Note: the PDK is modified. The flow below ran on ASAP7 with modified .lib files, in which the cells' delays, pin capacitances and power were randomly rescaled. The results are therefore not those of the original ASAP7. The other PDK files (.lef, .gds, wire RC) are unchanged.

**src/rtl/riscv_opcodes_pkg.sv**
```systemverilog
// riscv_opcodes_pkg: RV opcode (instr[6:2]) and load funct3 constants
// plus small decode helpers shared by the write-back stage.
package riscv_opcodes_pkg;

    localparam logic [4:0] OPC_LOAD     = 5'b00000;
    localparam logic [4:0] OPC_OP_IMM   = 5'b00100;
    localparam logic [4:0] OPC_AUIPC    = 5'b00101;
    localparam logic [4:0] OPC_OP_IMM32 = 5'b00110;
    localparam logic [4:0] OPC_STORE    = 5'b01000;
    localparam logic [4:0] OPC_OP       = 5'b01100;
    localparam logic [4:0] OPC_LUI      = 5'b01101;
    localparam logic [4:0] OPC_OP32     = 5'b01110;
    localparam logic [4:0] OPC_BRANCH   = 5'b11000;
    localparam logic [4:0] OPC_JALR     = 5'b11001;
    localparam logic [4:0] OPC_JAL      = 5'b11011;
    localparam logic [4:0] OPC_SYSTEM   = 5'b11100;

    localparam logic [2:0] F3_LB  = 3'b000;
    localparam logic [2:0] F3_LH  = 3'b001;
    localparam logic [2:0] F3_LW  = 3'b010;
    localparam logic [2:0] F3_LD  = 3'b011;
    localparam logic [2:0] F3_LBU = 3'b100;
    localparam logic [2:0] F3_LHU = 3'b101;
    localparam logic [2:0] F3_LWU = 3'b110;

    function automatic logic writes_rd(logic [4:0] opc, int xlen);
        unique case (opc)
            OPC_LOAD, OPC_OP, OPC_OP_IMM, OPC_LUI,
            OPC_AUIPC, OPC_JAL, OPC_JALR, OPC_SYSTEM:
                return 1'b1;
            OPC_OP32, OPC_OP_IMM32:
                return xlen == 64;
            default:
                return 1'b0;
        endcase
    endfunction

    function automatic logic misaligned(logic [2:0] f3, logic [2:0] off);
        unique case (f3)
            F3_LH, F3_LHU: return off[0];
            F3_LW, F3_LWU: return |off[1:0];
            F3_LD:         return |off;
            default:       return 1'b0;
        endcase
    endfunction

endpackage

```
**src/rtl/riscv_state_pkg.sv**
```systemverilog
// riscv_state_pkg: write-back stage FSM state encoding.
package riscv_state_pkg;

    typedef enum logic [0:0] {
        IDLE,
        WAIT
    } wb_state_t;

endpackage

```
**src/rtl/riscv_wb_pkg.sv**
```systemverilog
// riscv_wb_pkg: pipeline bundle types passed between MEM and WB.
package riscv_wb_pkg;

    localparam int ILEN = 32;

    typedef struct packed {
        logic [ILEN-1:0] instr;
        logic            bubble;
        logic            retired;
        logic            dbg;
    } instruction_t;

    typedef struct packed {
        logic misaligned_instruction;
        logic instruction_access_fault;
        logic illegal_instruction;
        logic breakpoint;
        logic misaligned_load;
        logic load_access_fault;
        logic misaligned_store;
        logic store_access_fault;
        logic ecall;
    } exceptions_t;

    typedef struct packed {
        logic [2:0]  interrupts;
        exceptions_t exceptions;
        logic        any;
    } interrupts_exceptions_t;

    localparam instruction_t INSN_NOP = '{
        instr:   32'h0000_0013,
        bubble:  1'b1,
        retired: 1'b0,
        dbg:     1'b0
    };

endpackage

```
**src/rtl/riscv_wb_if.sv**
```systemverilog
// riscv_wb_if: data-memory read response bus into the write-back stage.
interface riscv_wb_if #(
    parameter int XLEN = 32
);
    logic            ack;
    logic            err;
    logic [XLEN-1:0] q;

    modport master (output ack, err, q);
    modport slave  (input  ack, err, q);
endinterface

```
**src/rtl/riscv_ld_align.sv**
```systemverilog
// riscv_ld_align: lane shift and sign/zero extension of load data.
module riscv_ld_align
    import riscv_opcodes_pkg::*;
#(
    parameter int XLEN = 32
) (
    input  logic [XLEN-1:0]             q,
    input  logic [$clog2(XLEN/8)-1:0]   offset,
    input  logic [2:0]                  funct3,
    output logic [XLEN-1:0]             data
);

    logic [XLEN-1:0] sh;

    // Lanes above the addressed byte shift in as zero.
    assign sh = q >> {offset, 3'b000};

    always_comb begin
        data = '0;
        unique case (funct3)
            F3_LB:   data = {{(XLEN-8){sh[7]}}, sh[7:0]};
            F3_LH:   data = {{(XLEN-16){sh[15]}}, sh[15:0]};
            F3_LW:   data = XLEN'($signed(sh[31:0]));
            F3_LBU:  data = {{(XLEN-8){1'b0}}, sh[7:0]};
            F3_LHU:  data = {{(XLEN-16){1'b0}}, sh[15:0]};
            F3_LD:   if (XLEN == 64) data = sh;
            F3_LWU:  if (XLEN == 64) data = XLEN'(sh[31:0]);
            default: data = '0;
        endcase
    end

endmodule

```
**src/rtl/riscv_wb.sv**
```systemverilog
// riscv_wb: RV12 write-back stage (load wait, align, precise bus faults).
// Define RISCV_WB_MISALIGNED_CHECK_EN to trap misaligned loads here.
module riscv_wb
    import riscv_wb_pkg::*;
    import riscv_opcodes_pkg::*;
    import riscv_state_pkg::*;
#(
    parameter int              XLEN    = 32,
    parameter logic [XLEN-1:0] PC_INIT = 'h200
) (
    input  logic                   clk_i,
    input  logic                   rst_i,
    output logic                   wb_stall_o,
    input  logic [XLEN-1:0]        wb_pc_i,
    input  instruction_t           wb_insn_i,
    input  interrupts_exceptions_t wb_exceptions_i,
    input  logic [XLEN-1:0]        wb_r_i,
    input  logic [XLEN-1:0]        wb_memadr_i,
    riscv_wb_if.slave              dmem,
    output logic [XLEN-1:0]        wb_pc_o,
    output instruction_t           wb_insn_o,
    output interrupts_exceptions_t wb_exceptions_o,
    output logic                   wb_we_o,
    output logic [4:0]             wb_dst_o,
    output logic [XLEN-1:0]        wb_r_o
);

    localparam int OW = $clog2(XLEN / 8);

    wb_state_t              state;
    wb_state_t              nxt;
    logic [4:0]             opc;
    logic [2:0]             f3;
    logic [4:0]             rd;
    logic [OW-1:0]          offset;
    logic                   resp;
    logic                   is_ld;
    logic                   mis;
    logic                   wait_ld;
    logic                   err_hit;
    logic                   capture;
    logic                   we_n;
    logic [XLEN-1:0]        ld_data;
    instruction_t           insn_n;
    interrupts_exceptions_t exc_n;
    logic                   unused_adr;

    assign opc        = wb_insn_i.instr[6:2];
    assign f3         = wb_insn_i.instr[14:12];
    assign rd         = wb_insn_i.instr[11:7];
    assign offset     = wb_memadr_i[OW-1:0];
    assign unused_adr = ^wb_memadr_i[XLEN-1:OW];

    assign resp  = dmem.ack | dmem.err;
    assign is_ld = !wb_insn_i.bubble
                && (opc == OPC_LOAD)
                && !wb_exceptions_i.any;

`ifdef RISCV_WB_MISALIGNED_CHECK_EN
    assign mis = is_ld & misaligned(f3, 3'(offset));
`else
    assign mis = 1'b0;
`endif

    assign wait_ld    = is_ld & !mis;
    assign err_hit    = wait_ld & dmem.err;
    assign wb_stall_o = wait_ld & !resp & !rst_i;

    riscv_ld_align #(
        .XLEN(XLEN)
    ) u_ld_align (
        .q      (dmem.q),
        .offset (offset),
        .funct3 (f3),
        .data   (ld_data)
    );

    always_comb begin
        nxt     = state;
        capture = 1'b0;
        unique case (state)
            IDLE: begin
                if (!wait_ld || resp) capture = 1'b1;
                else                  nxt     = WAIT;
            end
            WAIT: begin
                if (resp) begin
                    capture = 1'b1;
                    nxt     = IDLE;
                end
            end
            default: nxt = IDLE;
        endcase
    end

    always_comb begin
        insn_n = wb_insn_i;
        exc_n  = wb_exceptions_i;
        we_n   = !wb_insn_i.bubble
               & !wb_exceptions_i.any
               & (rd != 5'd0)
               & writes_rd(opc, XLEN);
        if (err_hit) begin
            exc_n.exceptions.load_access_fault = 1'b1;
            exc_n.any      = 1'b1;
            insn_n.retired = 1'b0;
            insn_n.bubble  = 1'b1;
            we_n           = 1'b0;
        end
        if (mis) begin
            exc_n.exceptions.misaligned_load = 1'b1;
            exc_n.any      = 1'b1;
            insn_n.retired = 1'b0;
            we_n           = 1'b0;
        end
    end

    always_ff @(posedge clk_i) begin
        if (rst_i) begin
            state           <= IDLE;
            wb_pc_o         <= PC_INIT;
            wb_insn_o       <= INSN_NOP;
            wb_exceptions_o <= '0;
            wb_we_o         <= 1'b0;
            wb_dst_o        <= 5'd0;
            wb_r_o          <= '0;
        end else begin
            state <= nxt;
            if (capture) begin
                wb_pc_o         <= wb_pc_i;
                wb_insn_o       <= insn_n;
                wb_exceptions_o <= exc_n;
                wb_we_o         <= we_n;
                wb_dst_o        <= rd;
                wb_r_o          <= wait_ld ? ld_data : wb_r_i;
            end else begin
                // Waiting cycles emit a bubble so nothing writes or retires twice.
                wb_insn_o.bubble  <= 1'b1;
                wb_insn_o.retired <= 1'b0;
                wb_exceptions_o   <= '0;
                wb_we_o           <= 1'b0;
            end
        end
    end

endmodule
```
**src/flat_wrapper.sv**
```systemverilog
// flat-port wrapper written by rule: the top's interface ports become plain ports
module riscv_wb_flat import riscv_wb_pkg::*; import riscv_opcodes_pkg::*; import riscv_state_pkg::*;
#(
    parameter int              XLEN    = 32,
    parameter logic [XLEN-1:0] PC_INIT = 'h200
)
  (clk_i, rst_i, wb_stall_o, wb_pc_i, wb_insn_i, wb_exceptions_i, wb_r_i, wb_memadr_i, wb_pc_o, wb_insn_o, wb_exceptions_o, wb_we_o, wb_dst_o, wb_r_o, dmem_ack, dmem_err, dmem_q);
  riscv_wb_if #(.XLEN(XLEN)) dmem_i ();
  input  logic clk_i;
  input  logic rst_i;
  output logic wb_stall_o;
  input  logic [XLEN-1:0] wb_pc_i;
  input  instruction_t wb_insn_i;
  input  interrupts_exceptions_t wb_exceptions_i;
  input  logic [XLEN-1:0] wb_r_i;
  input  logic [XLEN-1:0] wb_memadr_i;
  output logic [XLEN-1:0] wb_pc_o;
  output instruction_t wb_insn_o;
  output interrupts_exceptions_t wb_exceptions_o;
  output logic wb_we_o;
  output logic [4:0] wb_dst_o;
  output logic [XLEN-1:0] wb_r_o;
  input wire logic [$bits(dmem_i.ack)-1:0] dmem_ack;
  input wire logic [$bits(dmem_i.err)-1:0] dmem_err;
  input wire logic [$bits(dmem_i.q)-1:0] dmem_q;
  assign dmem_i.ack = dmem_ack;
  assign dmem_i.err = dmem_err;
  assign dmem_i.q = dmem_q;
  riscv_wb #(.XLEN(XLEN), .PC_INIT(PC_INIT)) u_core (.clk_i(clk_i), .rst_i(rst_i), .wb_stall_o(wb_stall_o), .wb_pc_i(wb_pc_i), .wb_insn_i(wb_insn_i), .wb_exceptions_i(wb_exceptions_i), .wb_r_i(wb_r_i), .wb_memadr_i(wb_memadr_i), .dmem(dmem_i), .wb_pc_o(wb_pc_o), .wb_insn_o(wb_insn_o), .wb_exceptions_o(wb_exceptions_o), .wb_we_o(wb_we_o), .wb_dst_o(wb_dst_o), .wb_r_o(wb_r_o));
endmodule
```
**config.mk**
```make
export PLATFORM = asap7
export DESIGN_NAME = riscv_wb_flat
export DESIGN_NICKNAME = d
export VERILOG_FILES = /design/src/rtl/riscv_opcodes_pkg.sv /design/src/rtl/riscv_state_pkg.sv /design/src/rtl/riscv_wb_pkg.sv /design/src/rtl/riscv_wb_if.sv /design/src/rtl/riscv_ld_align.sv /design/src/rtl/riscv_wb.sv /design/src/flat_wrapper.sv
export SDC_FILE = /design/constraint.sdc
export NUM_CORES = 1
export LEC_CHECK = 0
export ABC_AREA = 1
export BUFFER_PORTS_ARGS = -buffer_cell BUFx2_ASAP7_75t_R
export CAP_MARGIN = 20
export CORE_AREA = 1 1 20.2 20.4
export CORNER = TC
export CTS_CLUSTER_SIZE = 28
export DETAILED_ROUTE_END_ITERATION = 7
export DIE_AREA = 0 0 21.2 21.4
export MAX_ROUTING_LAYER = M5
export SYNTH_ARGS = -nofsm -noshare
export SYNTH_HDL_FRONTEND = slang
export SYNTH_HIERARCHICAL = 1
export SYNTH_MINIMUM_KEEP_SIZE = 0
export SYNTH_SLANG_ARGS = --single-unit
export TC_NLDM_LIB_FILES = /design/modified/asap7sc7p5t_AO_RVT_TT_nldm_211120.lib /design/modified/asap7sc7p5t_INVBUF_RVT_TT_nldm_220122.lib /design/modified/asap7sc7p5t_OA_RVT_TT_nldm_211120.lib /design/modified/asap7sc7p5t_SIMPLE_RVT_TT_nldm_211120.lib /design/modified/asap7sc7p5t_SEQ_RVT_TT_nldm_220123.lib
```
**constraint.sdc**
```tcl
# times in ps, capacitances in fF
create_clock -name clk_i -period 500 [get_ports clk_i]
set_clock_uncertainty 15 [all_clocks]
set_input_delay 100 -clock clk_i [delete_from_list [all_inputs] [get_ports clk_i]]
set_output_delay 100 -clock clk_i [all_outputs]
set_load 1 [all_outputs]
```
**asap7_excerpts/config.mk**
```make
# Some lines of asap7/config.mk
# The design's config.mk overrides what is set with ?=.
export DONT_USE_CELLS          = *x1p*_ASAP7* *xp*_ASAP7*
export DONT_USE_CELLS          += SDF* ICG*
export PLACE_DENSITY ?= 0.60
export MIN_ROUTING_LAYER       ?= M2
export MIN_CLK_ROUTING_LAYER   ?= M4
export MAX_ROUTING_LAYER       ?= M7
```
**asap7_excerpts/tech.lef**
```lef
# Some lines of asap7/lef/asap7_tech_1x_201209.lef
LAYER M2
  TYPE ROUTING ;
  DIRECTION HORIZONTAL ;
  WIDTH 0.018 ;
  PITCH 0.045 0.036 ;
END M2
LAYER M3
  TYPE ROUTING ;
  DIRECTION VERTICAL ;
  PITCH 0.036 ;
  WIDTH 0.018 ;
END M3
LAYER M4
  TYPE ROUTING ;
  DIRECTION HORIZONTAL ;
  PITCH 0.048 ;
  WIDTH 0.024 ;
END M4
LAYER M5
  TYPE ROUTING ;
  DIRECTION VERTICAL ;
  PITCH 0.048 ;
  WIDTH 0.024 ;
END M5
LAYER M6
  TYPE ROUTING ;
  DIRECTION HORIZONTAL ;
  PITCH 0.064 ;
  WIDTH 0.032 ;
END M6
LAYER M7
  TYPE ROUTING ;
  DIRECTION VERTICAL ;
  PITCH 0.064 ;
  WIDTH 0.032 ;
  TYPE ROUTING ;
  DIRECTION VERTICAL ;
END M7
# Some lines of asap7/lef/asap7sc7p5t_28_R_1x_220121a.lef
SITE asap7sc7p5t
  CLASS CORE ;
  SIZE 0.054 BY 0.270 ;
END asap7sc7p5t
```
**asap7_excerpts/setRC.tcl**
```tcl
# Some lines of asap7/setRC.tcl
# kohm/um and fF/um, for estimates until the routed wires are extracted.
set_layer_rc -layer M2 -resistance 4.62311E-02 -capacitance 1.84542E-01
set_layer_rc -layer M3 -resistance 3.63251E-02 -capacitance 1.53955E-01
set_layer_rc -layer M4 -resistance 2.03083E-02 -capacitance 1.89434E-01
set_layer_rc -layer M5 -resistance 1.93005E-02 -capacitance 1.71593E-01
set_layer_rc -layer M6 -resistance 1.18619E-02 -capacitance 1.76146E-01
set_layer_rc -layer M7 -resistance 1.25311E-02 -capacitance 1.47030E-01
set_wire_rc -signal -resistance 3.23151E-02 -capacitance 1.73323E-01
set_wire_rc -clock -resistance 5.13971E-02 -capacitance 1.44549E-01
```
**asap7_excerpts/modified/cells.lib**
```liberty
/* Modified .lib (not the original ASAP7 values) */
/* Excerpt of the modified library that the flow read. It holds, for a selection of cell families,
   the type with the most total area after synthesis (run 1). It also covers part of the worst setup
   path after synthesis (run 1). Some of that path's arcs have their delay table, with only the
   index points near the path's slews and loads. Further tables are examples, with their first few
   index points only. All files have the units and conditions of the first. Everything else is left
   out. */
/* /design/modified/asap7sc7p5t_AO_RVT_TT_nldm_211120.lib (modified) */
library (asap7sc7p5t_AO_RVT_TT_nldm_211120) {
  delay_model : table_lookup;
  capacitive_load_unit (1,ff);
  leakage_power_unit : "1pW";
  time_unit : "1ps";
  voltage_unit : "1V";
  nom_voltage : 0.7;
  lu_table_template (delay_template_7x7_x1) {
    variable_1 : input_net_transition;
    variable_2 : total_output_net_capacitance;
  }
  cell (AOI211x1_ASAP7_75t_R) {
    area : 0.17496;
    leakage_power () {
      value : 67.4017;
    }
    pin (Y) {
      direction : output;
      function : "(!A1 * !B * !C) + (!A2 * !B * !C)";
      max_capacitance : 46.08;
      timing () {
        related_pin : "A1";
        timing_sense : negative_unate;
        timing_type : combinational;
        cell_rise (delay_template_7x7_x1) {
          index_1 ("5, 10");
          index_2 ("0.72, 1.44");
          values ( \
            "12.0894, 15.9081", \
            "13.2752, 17.1041" \
          );
        }
      }
    }
    pin (A1) {
      direction : input;
      capacitance : 0.755644;
      rise_capacitance : 0.748292;
      fall_capacitance : 0.755644;
    }
    pin (A2) {
      direction : input;
      capacitance : 0.832653;
      rise_capacitance : 0.818132;
      fall_capacitance : 0.832653;
    }
    pin (B) {
      direction : input;
      capacitance : 0.810218;
      rise_capacitance : 0.797606;
      fall_capacitance : 0.810218;
    }
    pin (C) {
      direction : input;
      capacitance : 0.887055;
      rise_capacitance : 0.887055;
      fall_capacitance : 0.886429;
    }
  }
}
/* /design/modified/asap7sc7p5t_INVBUF_RVT_TT_nldm_220122.lib (modified) */
library (asap7sc7p5t_INVBUF_RVT_TT_nldm_211120) {
  lu_table_template (delay_template_7x7_x1) {
    variable_1 : input_net_transition;
    variable_2 : total_output_net_capacitance;
  }
  power_lut_template (power_template_7x7_x1) {
    variable_1 : input_transition_time;
    variable_2 : total_output_net_capacitance;
  }
  cell (BUFx2_ASAP7_75t_R) {
    area : 0.0729;
    leakage_power () {
      value : 79.1271;
    }
    pin (Y) {
      direction : output;
      function : "A";
      max_capacitance : 92.16;
      timing () {
        related_pin : "A";
        timing_sense : positive_unate;
        timing_type : combinational;
        cell_fall (delay_template_7x7_x1) {
          index_1 ("10, 20");
          index_2 ("5.76, 11.52, 23.04");
          values ( \
            "25.0695, 33.5868, 50.1919", \
            "28.1736, 36.7807, 53.3776" \
          );
        }
      }
    }
    pin (A) {
      direction : input;
      capacitance : 0.491537;
      rise_capacitance : 0.491537;
      fall_capacitance : 0.491492;
    }
  }
  cell (INVx1_ASAP7_75t_R) {
    area : 0.04374;
    leakage_power () {
      value : 32.7416;
    }
    pin (Y) {
      direction : output;
      function : "!A";
      max_capacitance : 46.08;
      timing () {
        related_pin : "A";
        timing_sense : negative_unate;
        timing_type : combinational;
        cell_rise (delay_template_7x7_x1) {
          index_1 ("5, 10, 20");
          index_2 ("0.72, 1.44");
          values ( \
            "5.59479, 7.97141", \
            "7.04648, 9.40888", \
            "9.39049, 12.3676" \
          );
        }
      }
      internal_power () {
        related_pin : "A";
        rise_power (power_template_7x7_x1) {
          index_1 ("5, 10");
          index_2 ("0.72, 1.44, 2.88");
          values ( \
            "0.0887505, 0.0910726, 0.0926414", \
            "0.084853, 0.0870437, 0.0877146" \
          );
        }
      }
    }
    pin (A) {
      direction : input;
      capacitance : 0.570334;
      rise_capacitance : 0.570334;
      fall_capacitance : 0.570075;
    }
  }
}
/* /design/modified/asap7sc7p5t_OA_RVT_TT_nldm_211120.lib (modified) */
library (asap7sc7p5t_OA_RVT_TT_nldm_211120) {
  lu_table_template (delay_template_7x7_x1) {
    variable_1 : input_net_transition;
    variable_2 : total_output_net_capacitance;
  }
  cell (OAI21x1_ASAP7_75t_R) {
    area : 0.11664;
    leakage_power () {
      value : 56.034;
    }
    pin (Y) {
      direction : output;
      function : "(!A1 * !A2) + (!B)";
      max_capacitance : 46.08;
      timing () {
        related_pin : "A1";
        timing_sense : negative_unate;
        timing_type : combinational;
        cell_rise (delay_template_7x7_x1) {
          index_1 ("5, 10, 20");
          index_2 ("0.72, 1.44");
          values ( \
            "6.81886, 8.69972", \
            "7.82008, 9.71982", \
            "9.89683, 11.8952" \
          );
        }
      }
    }
    pin (A1) {
      direction : input;
      capacitance : 1.25701;
      rise_capacitance : 1.25701;
      fall_capacitance : 1.23967;
    }
    pin (A2) {
      direction : input;
      capacitance : 1.07632;
      rise_capacitance : 1.07632;
      fall_capacitance : 1.07624;
    }
    pin (B) {
      direction : input;
      capacitance : 1.41328;
      rise_capacitance : 1.41086;
      fall_capacitance : 1.41328;
    }
  }
}
/* /design/modified/asap7sc7p5t_SIMPLE_RVT_TT_nldm_211120.lib (modified) */
library (asap7sc7p5t_SIMPLE_RVT_TT_nldm_211120) {
  lu_table_template (delay_template_7x7_x1) {
    variable_1 : input_net_transition;
    variable_2 : total_output_net_capacitance;
  }
  power_lut_template (power_template_7x7_x1) {
    variable_1 : input_transition_time;
    variable_2 : total_output_net_capacitance;
  }
  cell (AND2x2_ASAP7_75t_R) {
    area : 0.08748;
    leakage_power () {
      value : 107.846;
    }
    pin (Y) {
      direction : output;
      function : "(A * B)";
      max_capacitance : 92.16;
      timing () {
        related_pin : "B";
        timing_sense : positive_unate;
        timing_type : combinational;
        cell_fall (delay_template_7x7_x1) {
          index_1 ("10, 20, 40, 80");
          index_2 ("1.44, 2.88");
          values ( \
            "16.9723, 19.5238", \
            "19.9854, 22.5204", \
            "25.2827, 27.9057", \
            "32.7439, 35.5382" \
          );
        }
      }
    }
    pin (A) {
      direction : input;
      capacitance : 0.502659;
      rise_capacitance : 0.502659;
      fall_capacitance : 0.488907;
    }
    pin (B) {
      direction : input;
      capacitance : 0.547375;
      rise_capacitance : 0.547066;
      fall_capacitance : 0.547375;
    }
  }
  cell (NAND2x2_ASAP7_75t_R) {
    area : 0.1458;
    pin (Y) {
      direction : output;
      function : "(!A) + (!B)";
      max_capacitance : 92.16;
      timing () {
        related_pin : "A";
        timing_sense : negative_unate;
        timing_type : combinational;
        cell_rise (delay_template_7x7_x1) {
          index_1 ("5, 10, 20, 40");
          index_2 ("5.76, 11.52, 23.04");
          values ( \
            "14.2946, 22.926, 40.0945", \
            "15.6675, 24.2803, 41.458", \
            "18.4019, 27.0356, 44.2445", \
            "24.0646, 32.7891, 49.7723" \
          );
        }
      }
    }
    pin (A) {
      direction : input;
      capacitance : 2.17192;
      rise_capacitance : 2.17192;
      fall_capacitance : 2.08772;
    }
    pin (B) {
      direction : input;
      capacitance : 2.30466;
      rise_capacitance : 2.3031;
      fall_capacitance : 2.30466;
    }
  }
  cell (NAND3x2_ASAP7_75t_R) {
    area : 0.2916;
    leakage_power () {
      value : 95.9281;
    }
    pin (Y) {
      direction : output;
      function : "(!A) + (!B) + (!C)";
      max_capacitance : 92.16;
    }
    pin (A) {
      direction : input;
      capacitance : 2.98754;
      rise_capacitance : 2.97827;
      fall_capacitance : 2.98754;
    }
    pin (B) {
      direction : input;
      capacitance : 2.92034;
      rise_capacitance : 2.92034;
      fall_capacitance : 2.80529;
    }
    pin (C) {
      direction : input;
      capacitance : 2.69468;
      rise_capacitance : 2.69468;
      fall_capacitance : 2.56252;
    }
  }
  cell (NOR2x1_ASAP7_75t_R) {
    area : 0.08748;
    leakage_power () {
      value : 40.2108;
    }
    pin (Y) {
      direction : output;
      function : "(!A * !B)";
      max_capacitance : 46.08;
      timing () {
        related_pin : "A";
        timing_sense : negative_unate;
        timing_type : combinational;
        cell_fall (delay_template_7x7_x1) {
          index_1 ("5, 10, 20");
          index_2 ("1.44, 2.88");
          values ( \
            "5.5322, 7.86715", \
            "6.34516, 8.68035", \
            "8.04913, 10.4356" \
          );
        }
      }
      timing () {
        related_pin : "B";
        timing_sense : negative_unate;
        timing_type : combinational;
        cell_fall (delay_template_7x7_x1) {
          index_1 ("10, 20, 40, 80");
          index_2 ("2.88, 5.76, 11.52");
          values ( \
            "8.05795, 12.6316, 21.8218", \
            "9.73483, 14.3565, 23.5293", \
            "12.8401, 17.833, 26.9835", \
            "17.2012, 23.8643, 34.1612" \
          );
        }
      }
      internal_power () {
        related_pin : "B";
        rise_power (power_template_7x7_x1) {
          index_1 ("5, 10");
          index_2 ("0.72, 1.44");
          values ( \
            "0.175622, 0.179064", \
            "0.170054, 0.175351" \
          );
        }
      }
    }
    pin (A) {
      direction : input;
      capacitance : 0.881197;
      rise_capacitance : 0.848094;
      fall_capacitance : 0.881197;
    }
    pin (B) {
      direction : input;
      capacitance : 0.895118;
      rise_capacitance : 0.895118;
      fall_capacitance : 0.892945;
    }
  }
  cell (OR2x2_ASAP7_75t_R) {
    area : 0.08748;
    leakage_power () {
      value : 84.1042;
    }
    pin (Y) {
      direction : output;
      function : "(A) + (B)";
      max_capacitance : 92.16;
      timing () {
        related_pin : "A";
        timing_sense : positive_unate;
        timing_type : combinational;
        cell_rise (delay_template_7x7_x1) {
          index_1 ("5, 10, 20");
          index_2 ("1.44, 2.88, 5.76");
          values ( \
            "13.8307, 16.3526, 20.864", \
            "15.1494, 17.6833, 22.1967", \
            "17.6666, 20.1677, 24.6794" \
          );
        }
      }
    }
    pin (A) {
      direction : input;
      capacitance : 0.456045;
      rise_capacitance : 0.445912;
      fall_capacitance : 0.456045;
    }
    pin (B) {
      direction : input;
      capacitance : 0.468688;
      rise_capacitance : 0.468688;
      fall_capacitance : 0.467603;
    }
  }
}
/* /design/modified/asap7sc7p5t_SEQ_RVT_TT_nldm_220123.lib (modified) */
library (asap7sc7p5t_SEQ_RVT_TT_nldm_220123) {
  lu_table_template (delay_template_7x7) {
    variable_1 : input_net_transition;
    variable_2 : total_output_net_capacitance;
  }
  power_lut_template (passive_power_template_7x1) {
    variable_1 : input_transition_time;
  }
  cell (DFFHQNx1_ASAP7_75t_R) {
    area : 0.2916;
    leakage_power () {
      value : 96.4895;
    }
    pin (QN) {
      direction : output;
      function : "IQN";
      max_capacitance : 46.08;
      timing () {
        related_pin : "CLK";
        timing_sense : non_unate;
        timing_type : rising_edge;
        cell_rise (delay_template_7x7) {
          index_1 ("5, 10");
          index_2 ("0.72, 1.44");
          values ( \
            "30.9445, 34.1606", \
            "32.0835, 35.3032" \
          );
        }
      }
    }
    pin (CLK) {
      direction : input;
      capacitance : 0.436757;
      rise_capacitance : 0.43651;
      fall_capacitance : 0.436757;
      internal_power () {
        when : "(!D * !QN)";
        fall_power (passive_power_template_7x1) {
          index_1 ("5, 10, 20");
          values ( \
            "0.768942, 0.764343, 0.756438" \
          );
        }
      }
    }
    pin (D) {
      direction : input;
      capacitance : 0.514116;
      rise_capacitance : 0.514116;
      fall_capacitance : 0.51125;
    }
    ff (IQN,IQNN) {
      clocked_on : "CLK";
      next_state : "!D";
    }
  }
}
```
(results with the modified .lib)
; ---- Use of the excerpt's cells after synthesis (run 1)
[synth_cell_usage]
columns = cell, count, total_area_um2
row1 = NOR2x1, 490, 42.865
row2 = DFFHQNx1, 114, 33.242
row3 = INVx1, 292, 12.772
row4 = BUFx2, 45, 3.280
row5 = OAI21x1, 17, 1.983
row6 = AOI211x1, 7, 1.225
row7 = NAND3x2, 1, 0.292
row8 = NAND2x2, 1, 0.146
row9 = AND2x2, 1, 0.087
row10 = OR2x2, 1, 0.087
row11 = other types (12), 210, 30.428
row12 = all cells, 1179, 126.409

; ---- Cell delays on the worst setup path before layout (run 1)
; OpenSTA, ideal clock, no wires.
[synth_launch]
path_kind = in2out
input_arrival_ps = 100.0
[synth_path_arcs]
columns = cell, pins, edge_in_out, input_transition_ps, fanout, output_load_fF, arc_delay_ps, t_out_ps
row1 = NOR2x1, A to Y, rise to fall, 0.0, 2, 2.73, 6.8, 106.8
row2 = NAND2x2, A to Y, fall to rise, 11.5, 7, 5.93, 16.3, 123.1
row3 = NOR2x1, B to Y, rise to fall, 24.7, 7, 5.05, 14.0, 137.1
row4 = BUFx2, A to Y, fall to fall, 19.7, 10, 8.58, 32.3, 169.4
row5 = AND2x2, B to Y, fall to fall, 29.0, 1, 1.00, 21.6, 191.0
[synth_capture]
arrival_time_ps = 191.0
t_required_ps = 385.0
slack_ps = 194.0

(results with the modified .lib)
==> results of run 1 <==
-- worst paths after layout --
check             cells after the start                    to            startpoint
hold / removal                        3  u_core/wb_insn_o[17]  u_core/wb_insn_o[17]
hold reg to reg                       3  u_core/wb_insn_o[17]  u_core/wb_insn_o[17]
setup reg to reg                      7    u_core/wb_pc_o[16]          u_core/state
setup / recovery                      7            wb_stall_o          wb_insn_i[5]
-- registers in the layout (all words and copies together) (netlist names) --
signal and cells:
u_core/state 1, u_core/wb_exceptions_o 13, u_core/wb_insn_o 35, u_core/wb_pc_o 32, u_core/wb_r_o 32, u_core/wb_we_o 1
-- where the power goes --
group	internal [µW]	switching, µW	total [µW]
sequential	377	9.36	386
clock	326	112	437
combinational	64.2	84.2	148
-- critical path, cell delays in order --
cell	delay, ps
BUFx2	20
NOR2x1	10
NAND2x2	7
NOR2x1	6
BUFx3	46
AND2x2	30
BUFx2	18
-- stage by stage --
step           power, µW  area, µm²
2_1_floorplan        493        126
3_3_place_gp         545        145
3_5_place_dp         545        145
4_1_cts              981        151
5_1_grt              998        151
6_report             972        151
-- cell families after synthesis --
kind of cell,count (synthesis),share of synthesized area (%)
AND/OR/NAND/NOR,651,54.1
buffers and inverters,379,16.1
AO/OA/AOI/OAI,35,3.44
flip-flops,114,26.3
-- cells in the mapped netlist (all sizes together) --
| master | instances | area share, % |
|---|---|---|
| BUF | 71 | 5.3 |
| OA211 | 1 | 0.092 |
| NOR2 | 492 | 34 |
| INV | 308 | 11 |
| DFFHQN | 114 | 26 |
| NAND2 | 4 | 0.32 |
| OAI21 | 17 | 1.6 |
| NAND3 | 1 | 0.23 |
| OR2 | 1 | 0.069 |
| OA21 | 10 | 0.81 |
| NOR3 | 152 | 19 |
| AOI211 | 7 | 0.97 |
| AND2 | 1 | 0.069 |
-- layer usage --
metal / wire, µm / up-vias / part of all wire [%] / track usage, %
M7: 0 / - / 0 / -
M6: 0 / 0 / 0 / -
M5: 194 / 0 / 7.0 / 3.66
M4: 199 / 181 / 7.2 / 2.48
M3: 1220 / 401 / 44 / 13.9
M2: 1140 / 4303 / 41 / 16.7
M1: - / 3821 / - / -
-- placed cells by master, fill, tap and decap left out --
master	netlist	final
AND2x2	1	1
AOI211x1	7	7
BUFx10	0	20
BUFx2	45	270
BUFx24	0	3
BUFx3	14	13
BUFx4	0	1
BUFx4f	2	1
BUFx6f	6	1
DFFHQNx1	114	114
INVx1	292	291
INVx2	14	14
INVx3	1	4
INVx4	1	1
INVx5	0	1
NAND2x1	3	3
NAND2x2	1	1
NAND3x2	1	1
NOR2x1	490	490
NOR2x2	2	2
NOR3x1	152	152
OA211x2	1	1
OA21x2	10	10
OAI21x1	17	17
OR2x2	1	1
-- area by class of cell --
type	count	area [µm²]
Clock inverter	3	0.248
Clock buffer	28	5.83
Sequential cell	114	33.2
Timing Repair Buffer	281	20.7
Fill cell	2026	217
Inverter	308	13.8
Tap cell	142	4.14
Multi-Input combinational cell	686	72.8
==> flow_summary_export.csv, run 1 <==
group,metric,value,unit
final_layout,fin_util,41.0,%
synthesis,synth.net_count,1359,
power_and_ir_drop,total_leakage_power,0.0534,µW
timing,rsz0062_at_grt,"false",
synthesis,mappedNetlistArea,126,µm²
synthesis,syn_area_per_cell,0.107,µm²
grt,remaining_global_route_overflow,0,
setup_path,timing.setup.critical_path_class,"input pin to primary output",
clock_network,tritoncts_num_sinks,114,
grt,grt_usage,9.73,%
place,dp.cells,1531,
clock_network,count_of_cells_resized_by_post_cts_repair,0,
floorplan,num_rows,71,
place,port-buffer-count,268,
timing,final.setup.tns,0,ps
routing,ant_nets,0,
floorplan,chipHeight,21.4,µm
setup_path,worst-path-max-fanout,33,
synthesis,post_synthesis_cell_count,1179,
synthesis,synth_cell_type_count,22,
routing,routed_wire_length_per_instance,1.76,µm
timing,tightestPinTransition,194,ps
timing,maxClockFrequency,2800,MHz
synthesis,synth_warnings,34,
final_layout,layout.cells.non_filler,1562,
clock_network,tritoncts,"done",
place,total_half_perimeter_wirelength_after_legalization_and_detailed_placement,2110,µm
routing,drt_first_iter_violations,60,
power_and_ir_drop,ir_drop_worst_case_vdd,2.84,mV
clock_network,clkSlewWorstSetupHoldPaths,13,ps
final_layout,drive_above_1_share,24.4,%
floorplan,ioPinCount,299,
place,rd_place_congestion,0.583,
final_layout,synthToLayoutAreaGrowth,19.3,%
run,max_cap_viol_count,0,
synthesis,synth.yosys.seq_area_share,26.3,%
floorplan,floorplan.die_area,454,µm²
setup_path,worstSetupEndpointType,"primary output",
run_status,outcome,"complete, no violations",
clock_network,cts_buffers,17,
setup_path,cp.arrival,242,ps
floorplan,core_region_area,367,µm²
final_layout,fin_nets,1588,
synthesis,number_of_storage_elements_in_the_synthesis_netlist,114,
grt,grt_pass1_vias,8633,
grt,grt_max_degree,54,
clock_network,cts_max_level,4,
grt,grt_first_pass_wirelength,4350,µm
timing,worst_hold_slack,25.7,ps
routing,detail_route.wirelength,2750,µm
floorplan,start_util,34.4,%
clock_network,clk-insertion-delay-late,69,ps
timing,final-setup-viol-count,0,
final_layout,antenna_cells,0,
routing,detail_route.vias_per_cell,5.57,
timing,final_period_minus_worst_setup_slack,357,ps
timing,report.final.slew_viol_count,0,
clock_network,cts_setup_buffers,0,
setup_path,rrSetupSlack,256,ps
clock_network,cts_root_buffer,"BUFx4",
setup_path,start_kind,"input pin",
place,pre_cts_setup_slack,136,ps
power_and_ir_drop,power.density,6450,mW/mm²
min_path,min_path_type,"register to register",
routing,dr_total_vias,8706,
setup_path,cp_required,385,ps
routing,drc,0,
timing,fin_crit_sh,71.4,%
timing,slew_headroom,39.4,%
timing,finalHoldViolCount,0,
clock_network,cts_hold_repair_buffers,0,
clock_network,max-clock-path-buffers,2,
timing,post_route_setup_slack,143,ps
floorplan,die_width,21.2,µm
routing,first_pass_iters,4,
(Power assumes the default switching activity.)
==> run 2: changes to the inputs <==
==> constraint.sdc (replaced) <==
# times in ps, capacitances in fF
create_clock -name clk_i -period 340 [get_ports clk_i]
set_clock_uncertainty 15 [all_clocks]
set_input_delay 68 -clock clk_i [delete_from_list [all_inputs] [get_ports clk_i]]
set_output_delay 68 -clock clk_i [all_outputs]
set_load 1 [all_outputs]
(results with the modified .lib)
==> run 2 against run 1 <==
Cell count up 2.8%. Critical path depth increased by 4. Combinational power is 55% higher. Critical endpoint is now u_core/wb_r_o[3]. Largest cell class unchanged.
==> flow_summary_export.csv, run 2 (synthesis gave the netlist of run 1 again) <==
group,metric,value,unit
run_status,outcome,"complete, no violations",
floorplan,ioPinCount,299,
final_layout,layout.cells.most_common_list,"NOR2x1, BUFx2, INVx1",
timing,report.final.slew_viol_count,0,
routing,top_layer,"M5",
final_layout,footprint_of_the_multi_input_gates,72.8,µm²
floorplan,num_rows,71,
power_and_ir_drop,share_seq_of_total_power,38.3,%
grt,grt_max_degree,61,
floorplan,chipHeight,21.4,µm
place,port-buffer-count,268,
power_and_ir_drop,total_leakage_power,0.0561,µW
place,total_half_perimeter_wirelength_after_legalization_and_detailed_placement,2090,µm
setup_path,worstSetupEndpointType,"register",
final_layout,drive_above_1_share,26.6,%
clock_network,tritoncts_num_sinks,114,
clock_network,clkSlewWorstSetupHoldPaths,12,ps
setup_path,cp.arrival,292,ps
grt,grt_pass1_vias,8933,
power_and_ir_drop,ir_drop_worst_case_vdd,4.20,mV
final_layout,fin_nets,1631,
floorplan,start_util,34.4,%
clock_network,clk-insertion-delay-late,72,ps
place,dp.cells,1531,
floorplan,die_width,21.2,µm
power_and_ir_drop,clkPwrFrac,46.3,%
final_layout,top_regs,"u_core/wb_insn_o (35), u_core/wb_pc_o (32), u_core/wb_r_o (32)",
setup_path,cp_required,386,ps
run,max_cap_viol_count,0,
final_layout,synthToLayoutAreaGrowth,22.4,%
routing,first_pass_iters,3,
setup_path,timing.setup.critical_path_class,"input pin to register",
timing,final-setup-viol-count,0,
timing,rsz0062_at_grt,"false",
routing,drt_first_iter_violations,47,
grt,grt_usage,9.81,%
setup_path,start_kind,"input pin",
final_layout,seq_area,33.2,µm²
timing,slew_headroom,34.1,%
final_layout,largest_register_ffs,35,
clock_network,cts_root_buffer,"BUFx4",
clock_network,tritoncts,"done",
timing,final_period_minus_worst_setup_slack,246,ps
timing,maxClockFrequency,4060,MHz
power_and_ir_drop,p_switching,316,µW
routing,detail_route.wirelength,2780,µm
timing,tightestPinTransition,211,ps
power_and_ir_drop,intPower,1170,µW
grt,grt_first_pass_wirelength,4410,µm
final_layout,nFillCells,2043,
routing,drc,0,
min_path,min_path_type,"input pin to register",
routing,drt-m2-wl,1180,µm
timing,worst_hold_slack,3.56,ps
power_and_ir_drop,comb_power_share,15.4,%
floorplan,floorplan.die_area,454,µm²
floorplan,core_region_area,367,µm²
grt,remaining_global_route_overflow,0,
timing,finalHoldViolCount,0,
clock_network,max-clock-path-buffers,2,
routing,routed_wire_length_per_instance,1.73,µm
routing,m4RoutedLength,185,µm
final_layout,layout.cells.non_filler,1606,
clock_network,cts_setup_buffers,0,
routing,amount_of_wire_on_m3_after_detailed_routing,1220,µm
clock_network,cts_buffers,17,
place,rd_place_congestion,0.588,
routing,dr_total_vias,8851,
final_layout,antenna_cells,0,
timing,fin_crit_sh,72.5,%
final_layout,top_register,"u_core/wb_insn_o",
routing,ant_nets,0,
routing,detail_route.vias_per_cell,5.51,
setup_path,worst-path-max-fanout,56,
timing,final.setup.tns,0,ps
final_layout,mostFrequentLayoutCell,"NOR2x1",
clock_network,cts_max_level,4,
power_and_ir_drop,netSwitchingFraction,21.3,%
power_and_ir_drop,power.density,9600,mW/mm²
[run 2: cell count changes in the layout (fill, tap and decap cells not counted), sizes merged]
cell,change
INV,+3
BUF,+41
[run 2: timing repair]
action / 4_1_cts / 5_1_grt
hold buffers: 27 / 16
hold endpoints to repair: 27 / 16
gates resized for setup: 0 / 0
[run 2: path summary, 6_finish.rpt]
check                          from  slack (ps)  cells past startpoint                    to
setup / recovery       wb_insn_i[7]          94                     11      u_core/wb_r_o[3]
hold / removal        wb_insn_i[23]           4                      5  u_core/wb_insn_o[23]
setup reg to reg       u_core/state         113                      7      u_core/wb_r_o[3]
hold reg to reg   u_core/wb_pc_o[9]          26                      3     u_core/wb_pc_o[9]
[run 2: per-layer routing]
layer,up-vias,track usage (%)
M5,0,3.73
M3,394,13.9
M2,4363,17.0
M6,0,-
M1,3908,-
M7,-,-
M4,186,2.50
[run 2: metrics by stage]
stage	total power, µW	setup WS, ps	util, %	area (µm²)
floorplan	725	98.0	-	126
global placement	802	65.9	39.5	145
detailed placement	803	65.3	39.5	145
CTS	1490	95.3	41.8	154
global route	1520	92.4	42.1	155
finish	1490	93.6	42.1	155
[run 2: worst max-delay path: stages]
cell	delay, ps
BUFx2	12
BUFx2	22
NOR3x1	8
INVx2	7
NOR2x1	8
NOR2x1	7
BUFx3	29
BUFx6f	46
NOR3x1	18
NOR2x1	8
NOR2x1	4
[run 2: final cells by class]
class / instances / area share (%)
clock buffers: 26 / 3.92
clock inverters: 6 / 0.330
inverters: 308 / 8.91
multi-input cells: 686 / 47.0
flip-flops and latches: 114 / 21.5
well taps: 142 / 2.68
repair buffers: 324 / 15.7
[run 2: power by group through the flow]
| stage | clock network [µW] | registers (µW) | logic, µW |
|---|---|---|---|
| after floorplan | 0 | 580 | 145 |
| after global placement | 0 | 581 | 222 |
| after detailed placement | 0 | 581 | 222 |
| after CTS | 696 | 568 | 229 |
| after global routing | 709 | 569 | 245 |
| final | 688 | 568 | 229 |
